### src/rtl/instr_sequencer.sv
// Multi-cycle instruction sequencer: fetches a 16-bit word, drives the ALU and
// register-file read ports, then writes back and advances or redirects pc.
module instr_sequencer (
    input  logic        clk,
    input  logic        rst_n,
    output logic        fetch_req,
    output logic [15:0] pc,
    input  logic        instr_valid,
    input  logic [15:0] instr,
    output logic [2:0]  rd_addr_a,
    output logic [2:0]  rd_addr_b,
    input  logic [15:0] rd_data_a,
    output logic [4:0]  alu_op,
    input  logic [15:0] alu_result,
    input  logic        flag_gt,
    input  logic        flag_lt,
    input  logic        flag_eq,
    output logic        wr_en,
    output logic [2:0]  wr_addr,
    output logic [15:0] wr_data,
    output logic        halted,
    input  logic        resume,
    output logic [15:0] retired
);

    localparam logic [4:0] OP_ADD  = 5'd1;
    localparam logic [4:0] OP_ADC  = 5'd2;
    localparam logic [4:0] OP_SUB  = 5'd3;
    localparam logic [4:0] OP_SDC  = 5'd4;
    localparam logic [4:0] OP_SBB  = 5'd5;
    localparam logic [4:0] OP_AND  = 5'd6;
    localparam logic [4:0] OP_OR   = 5'd7;
    localparam logic [4:0] OP_XOR  = 5'd8;
    localparam logic [4:0] OP_NOT  = 5'd9;
    localparam logic [4:0] OP_SHFT = 5'd10;
    localparam logic [4:0] OP_MOV  = 5'd11;
    localparam logic [4:0] OP_JMP  = 5'd12;
    localparam logic [4:0] OP_JGO  = 5'd13;
    localparam logic [4:0] OP_JLO  = 5'd14;
    localparam logic [4:0] OP_JEO  = 5'd15;
    localparam logic [4:0] OP_HLT  = 5'd16;
    localparam logic [4:0] OP_RST  = 5'd17;
    localparam logic [4:0] OP_SETH = 5'd18;
    localparam logic [4:0] OP_SETL = 5'd19;

    typedef enum logic [2:0] {
        IDLE,
        FETCH,
        EXEC,
        WB,
        HALT
    } state_t;

    state_t      state, state_d;
    logic [15:0] ir;
    logic [15:0] alu_q;
    logic [15:0] rda_q;
    logic        gt_q, lt_q, eq_q;
    logic [15:0] pc_wb;
    logic [4:0]  op;
    logic [15:0] pc_inc;

    assign op     = ir[15:11];
    assign pc_inc = pc + 16'd1;

    always_ff @(posedge clk or negedge rst_n) begin
        if (!rst_n) state <= IDLE;
        else        state <= state_d;
    end

    always_comb begin
        state_d = state;
        case (state)
            IDLE:    state_d = FETCH;
            FETCH:   if (instr_valid) state_d = EXEC;
            EXEC:    state_d = (op == OP_HLT) ? HALT : WB;
            WB:      state_d = FETCH;
            HALT:    if (resume) state_d = FETCH;
            default: state_d = IDLE;
        endcase
    end

    always_comb begin
        fetch_req = (state == FETCH);
        halted    = (state == HALT);
        rd_addr_a = ir[10:8];
        rd_addr_b = '0;
        alu_op    = '0;
        wr_en     = 1'b0;
        wr_addr   = '0;
        wr_data   = '0;
        if (state == EXEC) begin
            rd_addr_b = ir[7:5];
            alu_op    = op;
        end
        if (state == WB) begin
            case (op)
                OP_ADD, OP_ADC, OP_SUB, OP_SDC, OP_SBB,
                OP_AND, OP_OR, OP_XOR, OP_NOT, OP_SHFT: begin
                    wr_en   = 1'b1;
                    wr_addr = ir[4:2];
                    wr_data = alu_q;
                end
                OP_MOV: begin
                    wr_en   = 1'b1;
                    wr_addr = ir[4:2];
                    wr_data = rda_q;
                end
                OP_SETH: begin
                    wr_en   = 1'b1;
                    wr_addr = ir[10:8];
                    wr_data = {ir[7:0], rda_q[7:0]};
                end
                OP_SETL: begin
                    wr_en   = 1'b1;
                    wr_addr = ir[10:8];
                    wr_data = {rda_q[15:8], ir[7:0]};
                end
                default: ;
            endcase
        end
    end

    // Branch decisions use the flags captured at the end of EXEC, not the live ones
    always_comb begin
        pc_wb = pc_inc;
        case (op)
            OP_JMP:  pc_wb = rda_q;
            OP_JGO:  pc_wb = gt_q ? rda_q : pc_inc;
            OP_JLO:  pc_wb = lt_q ? rda_q : pc_inc;
            OP_JEO:  pc_wb = eq_q ? rda_q : pc_inc;
            OP_RST:  pc_wb = '0;
            default: pc_wb = pc_inc;
        endcase
    end

    always_ff @(posedge clk or negedge rst_n) begin
        if (!rst_n) begin
            pc      <= '0;
            ir      <= '0;
            retired <= '0;
            alu_q   <= '0;
            rda_q   <= '0;
            gt_q    <= 1'b0;
            lt_q    <= 1'b0;
            eq_q    <= 1'b0;
        end else begin
            case (state)
                FETCH: if (instr_valid) ir <= instr;
                EXEC: begin
                    alu_q <= alu_result;
                    rda_q <= rd_data_a;
                    gt_q  <= flag_gt;
                    lt_q  <= flag_lt;
                    eq_q  <= flag_eq;
                    if (op == OP_HLT) retired <= retired + 16'd1;
                end
                WB: begin
                    pc      <= pc_wb;
                    retired <= retired + 16'd1;
                end
                HALT: if (resume) pc <= pc_inc;
                default: ;
            endcase
        end
    end

endmodule

### config.mk
export PLATFORM = ihp-sg13g2
export DESIGN_NAME = instr_sequencer
export DESIGN_NICKNAME = d
export VERILOG_FILES = /design/src/rtl/instr_sequencer.sv
export SDC_FILE = /design/constraint.sdc
export NUM_CORES = 1
export LEC_CHECK = 0
export BUFFER_PORTS_ARGS = -buffer_cell sg13g2_buf_4
export CAP_MARGIN = 15
export CORE_ASPECT_RATIO = 0.75
export CORE_MARGIN = 24
export CORE_UTILIZATION = 40
export DETAILED_ROUTE_END_ITERATION = 12
export PLACE_DENSITY = 0.66
export SLEW_MARGIN = 20
export SYNTH_ARGS = -nofsm -noshare
export SYNTH_HDL_FRONTEND = slang
export SYNTH_SLANG_ARGS = --single-unit
### constraint.sdc
create_clock -name clk -period 1.7 [get_ports clk]
set_input_delay 0.34 -clock clk [delete_from_list [all_inputs] [get_ports clk]]
set_output_delay 0.34 -clock clk [all_outputs]
set_load 0.01 [all_outputs]
==> results of run 1 <==
-- state kept, by name, summed over array words and instances, names as in the netlist --
register,cells
state,3
pc,16
lt_q,1
rda_q,16
alu_q,16
gt_q,1
eq_q,1
retired,16
ir,16
-- Yosys cell counts (4+ instances only) --
cell / number / share of area [%]
dfrbpq_1: 86 / 53
mux2_1: 48 / 11
nand2_1: 39 / 3.6
a22oi_1: 36 / 5.0
a21oi_1: 32 / 3.7
buf_1: 23 / 2.1
nor2_1: 23 / 2.1
nand3_1: 21 / 2.4
o21ai_1: 19 / 2.2
inv_1: 17 / 1.2
and2_1: 14 / 1.6
xnor2_1: 11 / 2.0
nor3_1: 10 / 1.2
nand4_1: 8 / 1.1
nor2b_1: 7 / 0.81
xor2_1: 6 / 1.1
buf_2: 5 / 0.58
nand3b_1: 4 / 0.64
-- critical path: cells and delay by family, from the launching register on --
kind / cells / cell delay [ps]
AO/OA/AOI/OAI: 2 / 250
flip-flops: 1 / 210
buffers and inverters: 3 / 360
AND/OR/NAND/NOR: 3 / 170
-- layout make-up --
class	count	area, um2
Clock buffer	17	749
Fill cell	955	8020
Timing Repair Buffer	185	2420
Inverter	17	92.5
Multi-Input combinational cell	294	3400
Clock inverter	10	54.4
Sequential cell	86	4220
-- through the flow --
| step | hold WS (ps) | power, uW | area (um2) |
|---|---|---|---|
| floorplan | 259 | 5830 | 7880 |
| global placement | 268 | 6840 | 9670 |
| detailed placement | 272 | 6880 | 9670 |
| CTS | 203 | 9010 | 10500 |
| global route | 202 | 9770 | 10900 |
| finish | 216 | 9330 | 10900 |
-- cell families (layout without fill, tap and decap cells) --
family	Yosys count	count (layout)	synth area share (%)
AO/OA/AOI/OAI	91	91	11.5
flip-flops	86	86	53.5
multiplexers	48	48	11.1
XOR/XNOR	17	17	3.13
buffers and inverters	49	229	5.51
AND/OR/NAND/NOR	138	138	15.3
-- timing repair --
item,in CTS,in global routing
resized for setup,13,56
setup endpoints to repair,17,24
pin swaps,2,17
setup buffers,3,11
endpoints found under the hold margin,0,0
-- worst paths after layout --
| path | endpoint | slack (ps) | cells past startpoint |
|---|---|---|---|
| setup / recovery | wr_data[5] | 50 | 8 |
| min in group asynchronous | retired[6] | 260 | 1 |
| max in group asynchronous | gt_q | 920 | 3 |
| setup reg to reg | pc[7] | 120 | 8 |
| hold / removal | gt_q | 220 | 3 |
| hold reg to reg | retired[8] | 290 | 1 |
-- power by group --
part | switching, uW | internal, uW
combinational | 1270 | 1520
sequential | 583 | 3890
clock | 641 | 1420
total | 2500 | 6830
-- metal layers --
layer | part of all wire, % | up-vias
Metal1 | - | 1934
Metal5 | 0 | -
Metal4 | 1.9 | 0
Metal3 | 48 | 73
Metal2 | 50 | 1705
==> impl_metrics.yaml, run 1 <==
final_layout:
  drive_gt1_share_pct: 32.7
  diodes: 0
  utilization_pct: 57.7
  layout_common_cells: "112 x buf_4, 81 x dfrbpq_1, 50 x buf_1, 48 x mux2_1, 36 x a22oi_1"
  final_net_count: 656
  fin_cells: 609
  layout_commonest_cell: "buf_4"
  areaGrowthSynthToFinish_pct: 38.8
global_route:
  grt_usage_pct: 7.15
  gr-usage-metal3_pct: 12.6
  top_usage_layer: "Metal2"
  antenna_found_initial: 0
  grt.overflow.total: 0
  grt.metal4_usage_pct: 0.0498
  grt_max_degree: 17
  grt_pass1_wl_um: 28400
  grt_pass1_vias: 3862
  use_metal2_pct: 16.3
critical_path:
  crit_chain: "nand2_2 > nand2b_1 > a221oi_1 > buf_4 > buf_16 > nand2_2 > a21oi_2 > buf_8"
  cp.arrival_ps: 1310
  slowest_stage: "dfrbpq_2"
  critPathMaxStageDelay_ps: 210
  endpoint_kind: "output port"
  required_ps: 1360
  crit_top_cell: "nand2_2"
  crit_path_start: "ir[11]"
  setup.worst_path.start_class: "flip-flop"
  crit_fanout: 8
  timing.rr.start: "ir[13]"
  worstSetupPathType: "reg -> out"
sta:
  finalCritPeriodShare_pct: 96.9
  tns_ps: 0
  setup-violations-final: 0
  hold_viol_final: 0
  timing.fmax_mhz: 607
  tightest_slew_ps: 265
  slew_viol_final: 0
  relSlewSlack_pct: 89.4
  drv_fanout: 1
  rsz0062_at_grt: "true"
  fin_worst_skew_ps: 4.95
  fin_ws_ps: 51.9
  fin_crit_ps: 1650
floorplan:
  core_um2: 19000
  pin_count: 120
  initial_core_util_pct: 41.6
  die_h_um: 170
  die_w_um: 210
  tapCellCount: 0
  die-area_um2: 35600
  core.rowCount: 31
route:
  viasPerCell: 6.10
  num_vias: 3712
  wl_metal4_um: 375
  drcViolationCount: 0
  detail_route.wl_per_cell_um: 31.9
  drt-metal2-wl_um: 9720
  wl_metal3_um: 9340
  dr.pass1.iters: 4
  initialDrtViolationCount: 235
  ant_nets: 0
  wirelength_um: 19400
placed_design:
  port_buffers: 119
  hpwl_um: 15600
  gp_congestion: 0.557
  dp_slack_ps: 90.0
  dp.cells: 569
clock_network:
  h-tree-depth: 4
  root_buffer: "buf_8"
  postCtsHoldBufs: 0
  insertion_delay_ps: 300
  cts_tree: "built"
  cts_buffer_depth: 2
  numCtsBuffers: 17
  clk_pin_slew_ps: 30
  cts_sinks: 86
worst_hold_path:
  min_from: "flag_gt"
  hold_path_class: "in -> reg"
power_and_ir_drop:
  ir_worst_vdd_uv: 30600
  powerDensity_nw_per_um2: 853
  p_leak_uw: 0.602
logic_synthesis:
  synth.distinct_cells: 29
  synth-seq-cells: 86
  syn_inst: 429
  ys_warn_count: 1
  synth_area_um2: 7880
  syn-mean-instance-area_um2: 18.4
  synth_ff_type: "dfrbpq_1"
  syn_nets: 484
  yosysSeqAreaShare_pct: 53.5
status:
  violations: "max-fanout violations"
  outcome: "complete, but fails checks"
run:
  drv_cap: 0
Note: power is estimated with default switching activity, not from simulation.
==> run 2, diff against run 1 <==
--- a/config.mk
+++ b/config.mk
@@ -5,13 +5,14 @@
 export SDC_FILE = /design/constraint.sdc
 export NUM_CORES = 1
 export LEC_CHECK = 0
+export ABC_AREA = 1
 export BUFFER_PORTS_ARGS = -buffer_cell sg13g2_buf_4
 export CAP_MARGIN = 15
 export CORE_ASPECT_RATIO = 0.75
 export CORE_MARGIN = 24
 export CORE_UTILIZATION = 40
 export DETAILED_ROUTE_END_ITERATION = 12
-export PLACE_DENSITY = 0.66
+export PLACE_DENSITY = 0.67
 export SLEW_MARGIN = 20
 export SYNTH_ARGS = -nofsm -noshare
 export SYNTH_HDL_FRONTEND = slang
==> impl_metrics.yaml, run 2 <==
status:
  outcome: "complete, but fails checks"
  violations: "max-fanout violations"
sta:
  timing.fmax_mhz: 592
  slew_viol_final: 0
  drv_fanout: 1
  relSlewSlack_pct: 82.7
  finalCritPeriodShare_pct: 99.3
  fin_crit_ps: 1690
  fin_ws_ps: 11.1
  rsz0062_at_grt: "true"
  setup-violations-final: 0
  tightest_slew_ps: 434
  hold_viol_final: 0
  fin_worst_skew_ps: 6.23
floorplan:
  initial_core_util_pct: 41.1
  core_um2: 18800
  die_w_um: 208
  tapCellCount: 0
  core.rowCount: 31
  pin_count: 120
  die-area_um2: 35100
  die_h_um: 168
final_layout:
  final_net_count: 680
  diodes: 0
  layout_commonest_cell: "buf_4"
  fin_cells: 633
  n_fill_cell: 998
  layout_common_cells: "114 x buf_4, 81 x dfrbpq_1, 56 x inv_1, 51 x buf_1, 43 x mux2_1"
  stdcell_area_um2: 10800
  multiInputGateArea_um2: 3140
  register_area_um2: 4220
  drive_gt1_share_pct: 29.5
  areaGrowthSynthToFinish_pct: 39.3
logic_synthesis:
  yosysSeqAreaShare_pct: 54.6
  synth_area_leaders: "dfrbpq_1 55%, mux2_1 10%, a21oi_1 5.1%, a22oi_1 3.9%, nor2_1 3.9%"
  syn-mean-instance-area_um2: 17.4
  syn_nets: 498
  synth_ff_type: "dfrbpq_1"
  yosys.cell_count.top_type: "dfrbpq_1"
  synth_top_area_share_pct: 54.6
  ys_warn_count: 1
  synth_area_um2: 7720
  synth_top_area_cell: "dfrbpq_1"
  syn_inst: 443
  synthTopCellsByCount: "86 x dfrbpq_1, 48 x inv_1, 43 x a21oi_1, 43 x mux2_1, 41 x nor2_1"
  synth-seq-cells: 86
  synth.distinct_cells: 28
placed_design:
  placed_area_um2: 9690
  hpwl_um: 14800
  dp.cells: 592
  gp_congestion: 0.561
  dp_slack_ps: 127
  port_buffers: 119
critical_path:
  reg2reg_to: "retired[10]"
  slowest_stage: "dfrbpq_2"
  setup.worst_path.start_class: "flip-flop"
  crit_path_start: "ir[11]"
  timing.rr.start: "ir[11]"
  crit_family: "simple AND/OR/NAND/NOR gates"
  reg2regPathDepth: 12
  path_buf_inv: 2
  required_ps: 1360
  cp.arrival_ps: 1350
  crit_fanout: 8
  crit_chain: "nand2_2 > nor2_2 > nand3_1 > buf_1 > and2_2 > nand2b_1 > a21oi_2 > buf_4"
  critPathMaxStageDelay_ps: 230
  worstSetupPathType: "reg -> out"
  r2r_slack_ps: 130
  endpoint_kind: "output port"
global_route:
  grt_usage_pct: 6.96
  antenna_found_initial: 0
  grt.overflow.total: 0
  grt_pass1_vias: 3843
  grt_max_degree: 17
  grt_pass1_wl_um: 27100
power_and_ir_drop:
  p_leak_uw: 0.591
  ir_worst_vdd_uv: 10800
  powerDensity_nw_per_um2: 848
  power_uw: 9120
route:
  drcViolationCount: 0
  initialDrtViolationCount: 170
  num_vias: 3707
  detail_route.wl_per_cell_um: 28.9
  wirelength_um: 18300
  dr.pass1.iters: 4
  viasPerCell: 5.86
  ant_nets: 0
clock_network:
  numCtsBuffers: 17
  h-tree-depth: 4
  insertion_delay_ps: 300
  cts_tree: "built"
  root_buffer: "buf_8"
  clk_pin_slew_ps: 30
  cts_sinks: 86
  cts_buffer_depth: 2
worst_hold_path:
  worstHoldPathCells: 3
  min_from: "instr[12]"
  hold_path_class: "in -> reg"
  hold_path_end: "ir[12]"
run:
  drv_cap: 0
[run 2: worst max path at each step]
stage	to	slack, ps	cells past startpoint
2_1_floorplan	retired[11]	230	11
3_3_place_gp	wr_data[11]	180	8
3_5_place_dp	retired[11]	130	11
4_1_cts	wr_data[11]	6	8
5_1_grt	wr_data[5]	-80	8
6_report	wr_data[5]	10	8
[run 2: cell families (layout without fill, tap and decap cells)]
| group | Yosys count | after routing | synth area share [%] |
|---|---|---|---|
| AO/OA/AOI/OAI | 85 | 85 | 11.1 |
| XOR/XNOR | 13 | 13 | 2.44 |
| buffers and inverters | 72 | 262 | 5.85 |
| flip-flops | 86 | 86 | 54.6 |
| multiplexers | 43 | 43 | 10.1 |
| AND/OR/NAND/NOR | 144 | 144 | 16.0 |
[run 2: power breakdown]
group	switching (uW)	internal (uW)	total [uW]
sequential	454	3900	4360
clock	647	1420	2070
combinational	1290	1400	2690
total	2400	6730	9120
[run 2: area by class of cell]
type	instances	area share, %
Sequential cell	86	39.2
Multi-Input combinational cell	285	29.2
Timing Repair Buffer	183	21.3
Clock buffer	17	6.96
Inverter	52	2.87
Clock inverter	10	0.506
[run 2: worst min-delay path: cells and delay by family]
kind,cells,cell delay [ps]
compound gates,1,30
buf+inv,1,60
simple gates,1,60
[run 2: through the flow]
| stage | utilization, % | hold slack [ps] | setup TNS [ps] |
|---|---|---|---|
| after floorplan | - | 290 | 0 |
| after global placement | 51.6 | 286 | 0 |
| after global routing | 57.3 | 203 | -747 |
| after CTS | 56.1 | 215 | 0 |
| final | 57.3 | 224 | 0 |
| after detailed placement | 51.6 | 292 | 0 |
[run 2: layer usage]
| metal | routed length, um | share of wire (%) | vias to the layer above | GRT usage [%] |
|---|---|---|---|---|
| Metal5 | 0 | 0 | - | 0 |
| Metal4 | 355 | 1.9 | 0 | 0 |
| Metal3 | 8770 | 48 | 77 | 12.2 |
| Metal2 | 9160 | 50 | 1682 | 16.0 |
| Metal1 | - | - | 1948 | - |
[run 2: what timing repair did]
item                       in CTS  in global routing
pin swaps                       4                 16
setup endpoints to repair      16                 30
gates resized for setup        12                 27
setup buffers                   3                 11
hold buffers                    0                  0
==> run 3, diff against run 2 <==
--- a/config.mk
+++ b/config.mk
@@ -13,6 +13,7 @@
 export CORE_UTILIZATION = 40
 export DETAILED_ROUTE_END_ITERATION = 12
 export PLACE_DENSITY = 0.67
+export REMOVE_ABC_BUFFERS = 1
 export SLEW_MARGIN = 20
 export SYNTH_ARGS = -nofsm -noshare
 export SYNTH_HDL_FRONTEND = slang
==> impl_metrics.yaml, run 3 (synthesis gave the netlist of run 2 again) <==
power_and_ir_drop:
  power_uw: 9320
  powerDensity_nw_per_um2: 843
  p_leak_uw: 0.582
  ir_worst_vdd_uv: 13100
status:
  violations: "max-fanout violations"
  outcome: "complete, but fails checks"
final_layout:
  register_area_um2: 4220
  diodes: 0
  stdcell_area_um2: 11000
  areaGrowthSynthToFinish_pct: 43.1
  multiInputGateArea_um2: 3170
  final_net_count: 701
  layout_common_cells: "111 x buf_4, 81 x dfrbpq_1, 69 x buf_1, 55 x inv_1, 43 x mux2_1"
  layout_commonest_cell: "buf_4"
  n_fill_cell: 965
  drive_gt1_share_pct: 30.4
  utilization_pct: 58.8
route:
  ant_nets: 0
  dr.pass1.iters: 4
  viasPerCell: 5.73
  initialDrtViolationCount: 160
  detail_route.wl_per_cell_um: 29.1
  num_vias: 3748
  drcViolationCount: 0
  wirelength_um: 19000
sta:
  fin_worst_skew_ps: 2.68
  fin_crit_ps: 1680
  timing.fmax_mhz: 594
  drv_fanout: 1
  fin_hold_ws_ps: 222
  tightest_slew_ps: 349
  tns_ps: 0
  setup-violations-final: 0
  finalCritPeriodShare_pct: 99.0
  rsz0062_at_grt: "true"
  slew_viol_final: 0
  relSlewSlack_pct: 86.1
  hold_viol_final: 0
global_route:
  gr-usage-metal3_pct: 12.0
  grt_max_degree: 17
  grt.overflow.total: 0
  grt_pass1_wl_um: 28100
  grt.metal4_usage_pct: 0.0749
  grt_pass1_vias: 3933
  use_metal2_pct: 17.2
  grt_usage_pct: 7.20
  top_usage_layer: "Metal2"
  antenna_found_initial: 0
clock_network:
  h-tree-depth: 4
  cts_sinks: 86
  cts_tree: "built"
  insertion_delay_ps: 300
  root_buffer: "buf_8"
  numCtsBuffers: 17
  clk_pin_slew_ps: 30
  postCtsHoldBufs: 0
  cts_buffer_depth: 2
placed_design:
  port_buffers: 119
  hpwl_um: 14900
  gp_congestion: 0.532
  placed_area_um2: 9650
run:
  drv_cap: 0
floorplan:
  core_um2: 18800
  die_h_um: 168
  core.rowCount: 31
  die_w_um: 208
  die-area_um2: 35100
  initial_core_util_pct: 41.1
  pin_count: 120
  tapCellCount: 0
worst_hold_path:
  hold_path_class: "in -> reg"
  worstHoldPathCells: 3
critical_path:
  crit_fanout: 8
  worstSetupPathType: "reg -> out"
  r2r_slack_ps: 60
  endpoint_kind: "output port"
  required_ps: 1360
  setup.worst_path.start_class: "flip-flop"
  cp.arrival_ps: 1340
  reg2regPathDepth: 18
[run 3: changes by cell type in the layout (fill, tap and decap cells not counted), sizes merged]
cell	delta
buf	+21
[run 3: metal layers]
| metal | routed length, um | up-vias |
|---|---|---|
| Metal5 | 0 | - |
| Metal4 | 365 | 0 |
| Metal3 | 8590 | 61 |
| Metal2 | 10100 | 1697 |
| Metal1 | - | 1990 |
[run 3: what timing repair did]
action / in CTS / in global routing
gates resized for setup: 27 / 34
setup buffers: 13 / 26
hold endpoints to repair: 0 / 0
pin swaps: 5 / 28
setup endpoints to repair: 16 / 41
[run 3: area by class of cell]
cell class,instances,share of cell area [%]
Clock inverter,10,0.493
Timing Repair Buffer,204,22.9
Clock buffer,17,6.78
Multi-Input combinational cell,285,28.7
Sequential cell,86,38.2
Inverter,52,2.91
[run 3: through the flow]
stage / cells / setup WS (ps)
2_1_floorplan: 423 / -1420
3_3_place_gp: 589 / 102
3_5_place_dp: 589 / 44.4
4_1_cts: 629 / -2.37
5_1_grt: 654 / -81.7
6_report: 654 / 16.3
[run 3: critical path: stages, from the launching register on]
cell and delay (ps):
dfrbpq_2 230, nand2_2 80, nor2_2 80, nand3_1 130, o21ai_1 70, buf_4 150, a221oi_1 90, nor2_2 120
buf_8 100
[run 3: worst paths after layout]
path,from,to
worst max-delay path,ir[11],wr_data[12]
worst min-delay path,instr[13],ir[13]
worst max register to register,ir[14],pc[11]
worst min register to register,retired[11],retired[11]
max in group asynchronous,rst_n,pc[12]
min in group asynchronous,rst_n,retired[0]
[run 3: power by group]
part | total, uW | switching (uW) | internal [uW]
registers | 4360 | 456 | 3900
logic | 2890 | 1380 | 1500
clock network | 2070 | 647 | 1420
total | 9320 | 2490 | 6830
